==> src/rtl/aes_gcm_ghash_stage.sv <==
// GCM GHASH/tag stage: bit-serial GF(2^128) multiply of the running hash by H, ciphertext XOR and final tag.
// Optional build macro GHASH_DIGIT4_EN retires four multiplier bits per cycle (32-cycle multiply).
module aes_gcm_ghash_stage (
    input  logic         clk,
    input  logic         rst_n,
    input  logic         i_valid,
    input  logic [2:0]   i_phase,
    input  logic [127:0] i_h,
    input  logic [127:0] i_encrypted_j0,
    input  logic [127:0] i_encrypted_cb,
    input  logic [127:0] i_plain_text,
    input  logic [127:0] i_aad,
    input  logic [127:0] i_instance_size,
    output logic         o_ready,
    output logic [127:0] o_ct,
    output logic         o_ct_valid,
    output logic [127:0] o_tag,
    output logic         o_tag_valid
);

`ifdef GHASH_DIGIT4_EN
    localparam int DIGIT = 4;
`else
    localparam int DIGIT = 1;
`endif
    localparam int           MUL_CYCLES = 128 / DIGIT;
    localparam logic [6:0]   CNT_LAST   = 7'(MUL_CYCLES - 1);
    localparam logic [127:0] R_POLY     = {8'hE1, 120'd0};
    localparam logic [2:0]   PH_AAD     = 3'd1;
    localparam logic [2:0]   PH_PT      = 3'd2;
    localparam logic [2:0]   PH_LEN     = 3'd3;

    typedef enum logic [1:0] {
        IDLE = 2'd0,
        MUL  = 2'd1,
        TAG  = 2'd2
    } state_t;

    state_t       state_q, state_d;
    logic         ready_q, ready_d;
    logic [127:0] y_q, y_d;
    logic [127:0] h_q, h_d;
    logic [127:0] ej0_q, ej0_d;
    logic [127:0] z_q, z_d;
    logic [127:0] v_q, v_d;
    logic [127:0] x_q, x_d;
    logic [6:0]   cnt_q, cnt_d;
    logic         len_q, len_d;
    logic         active_q, active_d;
    logic [127:0] ct_q, ct_d;
    logic         ct_vld_q, ct_vld_d;
    logic [127:0] tag_q, tag_d;
    logic         tag_vld_q, tag_vld_d;

    logic         accept;
    logic         is_block;
    logic         start;
    logic         mul_last;
    logic [127:0] ct_blk;
    logic [127:0] blk;
    logic [127:0] h_eff;
    logic [127:0] ej0_eff;
    logic [127:0] z_step;
    logic [127:0] v_step;

    // V >> 1 in GCM bit order, folding the dropped x^127 term back via the field polynomial.
    function automatic logic [127:0] gf_shift(input logic [127:0] v);
        return (v >> 1) ^ (v[0] ? R_POLY : 128'd0);
    endfunction

    assign accept   = (state_q == IDLE) && ready_q && i_valid;
    assign is_block = (i_phase == PH_AAD) || (i_phase == PH_PT) || (i_phase == PH_LEN);
    assign start    = accept && is_block;
    assign mul_last = (cnt_q == CNT_LAST);
    assign ct_blk   = i_plain_text ^ i_encrypted_cb;
    assign h_eff    = active_q ? h_q : i_h;
    assign ej0_eff  = active_q ? ej0_q : i_encrypted_j0;

    always_comb begin
        case (i_phase)
            PH_AAD:  blk = i_aad;
            PH_PT:   blk = ct_blk;
            PH_LEN:  blk = i_instance_size;
            default: blk = 128'd0;
        endcase
    end

    // One multiplier digit: X bits are consumed from the MSB (GCM bit 0) downwards.
    always_comb begin
        z_step = z_q;
        v_step = v_q;
        for (int k = 0; k < DIGIT; k++) begin
            if (x_q[127-k]) begin
                z_step = z_step ^ v_step;
            end
            v_step = gf_shift(v_step);
        end
    end

    always_ff @(posedge clk or negedge rst_n) begin
        if (!rst_n) begin
            state_q <= IDLE;
        end else begin
            state_q <= state_d;
        end
    end

    always_comb begin
        state_d = state_q;
        case (state_q)
            IDLE: begin
                if (start) begin
                    state_d = MUL;
                end
            end
            MUL: begin
                if (mul_last) begin
                    state_d = len_q ? TAG : IDLE;
                end
            end
            TAG:     state_d = IDLE;
            default: state_d = IDLE;
        endcase
    end

    always_comb begin
        ready_d   = (state_d == IDLE);
        y_d       = y_q;
        h_d       = h_q;
        ej0_d     = ej0_q;
        z_d       = z_q;
        v_d       = v_q;
        x_d       = x_q;
        cnt_d     = cnt_q;
        len_d     = len_q;
        active_d  = active_q;
        ct_d      = ct_q;
        ct_vld_d  = 1'b0;
        tag_d     = tag_q;
        tag_vld_d = 1'b0;
        case (state_q)
            IDLE: begin
                if (start) begin
                    h_d      = h_eff;
                    ej0_d    = ej0_eff;
                    active_d = 1'b1;
                    x_d      = y_q ^ blk;
                    z_d      = 128'd0;
                    v_d      = h_eff;
                    cnt_d    = 7'd0;
                    len_d    = (i_phase == PH_LEN);
                    if (i_phase == PH_PT) begin
                        ct_d     = ct_blk;
                        ct_vld_d = 1'b1;
                    end
                end
            end
            MUL: begin
                z_d   = z_step;
                v_d   = v_step;
                x_d   = x_q << DIGIT;
                cnt_d = cnt_q + 7'd1;
                if (mul_last) begin
                    y_d = z_step;
                end
            end
            TAG: begin
                tag_d     = y_q ^ ej0_q;
                tag_vld_d = 1'b1;
                y_d       = 128'd0;
                h_d       = 128'd0;
                ej0_d     = 128'd0;
                active_d  = 1'b0;
                len_d     = 1'b0;
            end
            default: begin
                active_d = 1'b0;
            end
        endcase
    end

    always_ff @(posedge clk or negedge rst_n) begin
        if (!rst_n) begin
            ready_q   <= 1'b0;
            y_q       <= 128'd0;
            h_q       <= 128'd0;
            ej0_q     <= 128'd0;
            z_q       <= 128'd0;
            v_q       <= 128'd0;
            x_q       <= 128'd0;
            cnt_q     <= 7'd0;
            len_q     <= 1'b0;
            active_q  <= 1'b0;
            ct_q      <= 128'd0;
            ct_vld_q  <= 1'b0;
            tag_q     <= 128'd0;
            tag_vld_q <= 1'b0;
        end else begin
            ready_q   <= ready_d;
            y_q       <= y_d;
            h_q       <= h_d;
            ej0_q     <= ej0_d;
            z_q       <= z_d;
            v_q       <= v_d;
            x_q       <= x_d;
            cnt_q     <= cnt_d;
            len_q     <= len_d;
            active_q  <= active_d;
            ct_q      <= ct_d;
            ct_vld_q  <= ct_vld_d;
            tag_q     <= tag_d;
            tag_vld_q <= tag_vld_d;
        end
    end

    assign o_ready     = ready_q;
    assign o_ct        = ct_q;
    assign o_ct_valid  = ct_vld_q;
    assign o_tag       = tag_q;
    assign o_tag_valid = tag_vld_q;

endmodule

==> config.mk <==
export PLATFORM = asap7
export DESIGN_NAME = aes_gcm_ghash_stage
export DESIGN_NICKNAME = d
export VERILOG_FILES = /design/src/rtl/aes_gcm_ghash_stage.sv
export SDC_FILE = /design/constraint.sdc
export NUM_CORES = 2
export LEC_CHECK = 0
export ABC_AREA = 1
export BUFFER_PORTS_ARGS = -buffer_cell BUFx4_ASAP7_75t_R
export CAP_MARGIN = 20
export CORE_MARGIN = 2.5
export CORE_UTILIZATION = 35
export CORNER = TC
export DETAILED_ROUTE_END_ITERATION = 16
export PLACE_DENSITY = 0.55
export SETUP_SLACK_MARGIN = 10.0
export SLEW_MARGIN = 20
export SYNTH_ARGS = -nofsm -noshare
export SYNTH_HDL_FRONTEND = slang
export SYNTH_SLANG_ARGS = --single-unit
==> constraint.sdc <==
# times in ps, capacitances in fF
create_clock -name clk -period 438 [get_ports clk]
set_input_delay 65.7 -clock clk [delete_from_list [all_inputs] [get_ports clk]]
set_output_delay 65.7 -clock clk [all_outputs]
set_load 3 [all_outputs]
After elaboration in Yosys (flattened, before gate mapping)
Index checks and enable logic that the tools add are counted.

Bits in registers: 1038. Input port bits: 774. Output and inout port bits: 259. Word-level logic and storage cells: 77.

Add/sub/neg operators: 1. Eq/ne operators: 9. Mux-type cells: 30. Bitwise operators: 6. Reductions and logical operators: 16.

Operator list (number): 128-bit one-hot mux with 2 select lines (6); 128-bit 2-to-1 mux (9); 128-bit bitwise XOR (4); 128-bit one-hot mux with 3 select lines (1); 127-bit by 128-bit bitwise XOR with 128-bit output (1); 7-bit one-hot mux with 2 select lines (1); 2-bit AND reduction (4); 7-bit by 1-bit adder with 7-bit output, second input constant (1); 7-bit equality test, second input constant (1); 7-bit 2-to-1 mux (1); 3-bit by 2-bit equality test with 1-bit output, second input constant (2); 1-bit 2-to-1 mux (6); 2-bit 2-to-1 mux (3); 2-bit inequality test, second input constant (3); 3-bit AND reduction (2); 2-bit nonzero test (3); 2-bit logical NOT (2); 1-bit one-hot mux with 2 select lines (2); 2-bit one-hot mux with 2 select lines (1); 3-bit by 1-bit equality test with 1-bit output, second input constant (1); 1-bit logical AND (3); 2-bit by 1-bit equality test with 1-bit output, second input constant (1); 2-bit equality test, second input constant (1); 1-bit logical OR (2); 1-bit inverter (1).

Longest topological paths before layout
Depth in word-level cells: 7. Gate-level depth with buffers: 10. Mapped depth without buffers: 8.

Worst setup path after synthesis
Ideal clock, no wire load.

Path type: reg-to-reg. Start point: reg cnt_q[0]. End point: reg y_q[0]. Arrival time: 294.4 ps. Data required time: 409.4 ps. Path slack: 115.0 ps. Cell stages (with the launch flop): 9. Clock period less this slack: 323.0 ps. Path through: DFFASRHQNx1 -> NOR2x1 -> AND4x1 -> NAND2x1 -> INVx2 -> BUFx2 -> BUFx2 -> NAND2x1 -> OAI21x1.

Longest elaborated chain between the ends: 3.

RTL lines: start, declared (RTL line 47) `logic [6:0] cnt_q, cnt_d;`; start signal, assigned (RTL line 206) `cnt_q <= cnt_d;`; 7-bit equality test (RTL line 74) `assign mul_last = (cnt_q == CNT_LAST);`; 2-bit inequality test (no source line); 2-bit AND reduction (no source line); end signal, assigned (RTL line 200) `y_q <= y_d;`; end, declared (RTL line 41) `logic [127:0] y_q, y_d;`.

Every way passes these cells. A chain may end at the register's enable or synchronous reset.

Final worst setup path
Start point: reg state_q[1]. End point: reg x_q[32].

Longest elaborated chain between the ends: 6. Elaborated cells on any way between the ends: 9. Classes of those cells: eq/ne (2); mux (1); reduce/logical (6).

RTL lines: start, declared (RTL line 39) `state_t state_q, state_d;`; start signal, assigned (RTL line 104) `state_q <= state_d;`; 2-bit logical NOT (RTL line 71, 141); 1-bit logical AND (2 in series) (RTL line 71) `assign accept = (state_q == IDLE) && ready_q && i_valid;`; 1-bit logical AND (RTL line 73) `assign start = accept && is_block;`; 2-bit inequality test (no source line); 2-bit AND reduction (no source line); end signal, assigned (RTL line 190) `x_q <= 128'd0;`; end signal, assigned (RTL line 205) `x_q <= x_d;`; end, declared (RTL line 46) `logic [127:0] x_q, x_d;`.

Several ways; a longest one is shown, not always the timed one.

==> flow_summary_export.csv <==
group,metric,value,unit
clocking,cts_tree,"built",
worst_setup_path,critPathKind,"flip-flop to flip-flop",
synth,yosysUniqueCellTypes,31,
global_route,grt_max_degree,128,
synth,synthArstFlopShare,100,%
die,ios,1033,
placed_design,portBuffers,1032,
finish,fin_cells,9666,
clocking,clk_latency,103,ps
sta,holdWs,13.9,ps
synth,ys_top_cells_by_count,"INVx1, DFFASRHQNx1, NOR2x1",
finish,design_area,0.00114,mm2
synth,syn_area_per_cell,0.134,um2
power_and_ir_drop,p_leak,0.841,uW
status,outcome,"finished clean",
drt,routed_wl,29900,um
sta,finalSetupViolCount,0,
drt,detail_route.wl_per_cell,3.09,um
clocking,cts_root_buf,"BUFx16f",
sta,relSlewSlack,15.8,%
power_and_ir_drop,ir_drop,4.28,mV
finish,areaGrowthSynthToFinish,23.6,%
synth,yosysSeqAreaShare,42.7,%
synth,syn-cell-area,920,um2
finish,layout-drive-gt1-share,22.7,%
global_route,grt_pass1_vias,61100,
sta,hold_viol,0,
worst_setup_path,reg2reg_to,"x_q[32]",
finish,nets,9818,
finish,num-fill-cells,13300,
drt,first_pass_iters,7,
power_and_ir_drop,power_density,9880,mW/mm2
synth,yosys_warnings,1,
worst_setup_path,crit_start,"state_q[1]",
flow_run,drv_cap,0,
drt,drt_iter0_markers,1582,
placed_design,placed_cell_area,0.00107,mm2
sta,rsz0062_at_grt,"true",
synth,synth_most_common_cell,"INVx1",
worst_setup_path,start_kind,"flip-flop",
global_route,track_usage,10.9,%
clocking,cts_max_path_buffers,3,
worst_setup_path,crit_fanout,72,
die,die_y,56.3,um
finish,regArea,393,um2
worst_hold_path,hold_path_class,"input port to asynchronous set/reset pin",
die,die-area,0.00317,mm2
die,start_util,35.2,%
placed_design,gp_congestion,0.587,
worst_setup_path,regToRegStartpoint,"state_q[1]",
die,die_w,56.3,um
placed_design,dp_hpwl,22800,um
sta,setup_tns,0,ps
finish,antenna-diode-count,0,
synth,ys_dominant_reg_cell,"DFFASRHQNx1",
global_route,gr-total-overflow,0,
synth,synth_top_area_cell,"DFFASRHQNx1",
finish,finish.utilization,43.5,%
sta,drv_slew,0,
die,num_rows,189,
clocking,htreeDepth,3,
placed_design,place_inst,9219,
drt,ant_nets,0,
drt,vias,70000,
drt,drc,0,
worst_setup_path,r2r_cells,10,
global_route,grt_pass1_wl,41600,um
worst_setup_path,endpoint,"x_q[32]",
worst_setup_path,arrival,502,ps
clocking,cts_sinks,1038,
sta,worstMarginPinSlew,269,ps
drt,vias_per_cell,7.24,
worst_setup_path,r2r_setup_slack,13,ps
worst_setup_path,critPathRequiredTime,515,ps
sta,fmax,2350,MHz
clocking,path_clk_slew,15,ps
worst_setup_path,crit_path_end_kind,"flip-flop",
die,core,0.00261,mm2
sta,fin_crit,425,ps
clocking,numCtsBuffers,66,
synth,synthCells,6867,
sta,fin_crit_sh,97.1,%
finish,multiInputGateArea,443,um2
sta,skew,11.3,ps
synth,netlist.area_leader.share,42.7,%
synth,synth.area.top_cells,"DFFASRHQNx1, NOR2x1, OAI21x1",
synth,ys_ff_latch,1038,
[flip-flops by register name, indices dropped and copies added (netlist names)]
| signal | cells |
|---|---|
| z_q | 128 |
| h_q | 128 |
| state_q | 2 |
| ej0_q | 128 |
| len_q | 1 |
| o_ct | 128 |
| o_tag | 128 |
| v_q | 128 |
| o_ct_valid | 1 |
| y_q | 128 |
| cnt_q | 7 |
| active_q | 1 |
| o_tag_valid | 1 |
| o_ready | 1 |
| x_q | 128 |
[layer usage]
| metal | global-route usage [%] | vias to the layer above | routed length (um) |
|---|---|---|---|
| M7 | 0 | - | 1 |
| M6 | 0 | 4 | 0 |
| M5 | 4.73 | 4 | 2160 |
| M4 | 4.00 | 851 | 3400 |
| M3 | 18.4 | 4399 | 12200 |
| M2 | 27.0 | 39700 | 12100 |
| M1 | - | 25000 | - |
[worst min path at each step]
stage / start / end / slack, ps / cells after the start
after CTS: i_plain_text[17] / o_ct[17] / 0.01 / 4
final: rst_n / o_ct[44] / 14 / 3
after floorplan: rst_n / active_q / 45 / 0
after detailed placement: h_q[56] / h_q[56] / 56 / 1
after global routing: rst_n / o_ct[44] / 5 / 3
after global placement: h_q[56] / h_q[56] / 55 / 1
[where the power goes]
part           switching [uW]  total [uW]  internal (uW)
Clock                    1120        2820           1700
Sequential                450        3770           3320
Combinational            2580        4640           2070
[timing repair]
| item | in CTS | in global routing |
|---|---|---|
| endpoints found under the setup margin | 0 | 108 |
| endpoints found under the hold margin | 206 | 0 |
| resized for setup | 0 | 3 |
| setup buffers | 0 | 1 |
| hold buffers | 314 | 0 |
[area by class of cell]
class	instances	area share [%]
Clock buffer	99	2.89
Inverter	1089	4.25
Tie cell	1038	3.99
Tap cell	569	1.46
Clock inverter	22	0.262
Sequential cell	1038	34.6
Multi-Input combinational cell	4293	39.0
Timing Repair Buffer	1518	13.6
[critical path: stages, from the launching register on]
cell and delay (ps):
DFFASRHQNx1 58, BUFx6f 24, AND2x2 23, NAND2x1 11, OA21x2 30, BUFx24 28
BUFx24 27, BUFx24 61, NOR3x1 30, OAI21x1 20, NAND2x1 13
[cell usage in the layout, fill, tap and decap left out, drive strengths merged, types with 4 or more instances in the layout]
cell	netlist	layout
BUF	446	1617
INV	1089	1108
DFFASRHQN	1038	1038
TIEHI	1	1038
NOR2	976	976
AO21	890	890
OAI21	669	669
NAND2	557	557
OR3	213	213
NOR3	205	205
XOR2	194	194
NAND3	136	136
AND2	134	134
AND3	127	127
AO32	105	105
XNOR2	69	69
OAI22	7	7
OA21	5	5
AOI21	4	4
[metrics by stage]
| step | worst slack (ps) | power, uW |
|---|---|---|
| 2_1_floorplan | 115 | 7510 |
| 3_3_place_gp | 32.4 | 8310 |
| 3_5_place_dp | 30.0 | 8360 |
| 4_1_cts | 42.7 | 11200 |
| 5_1_grt | -4.28 | 11600 |
| 6_report | 12.7 | 11200 |
[cells by family after synthesis]
logic type	synth area share, %
other	0.00475
flip-flops	42.7
AO/OA/AOI/OAI	18.5
XOR/XNOR	4.58
AND/OR/NAND/NOR	25.1
buffers and inverters	9.11
(Power assumes the default switching activity.)
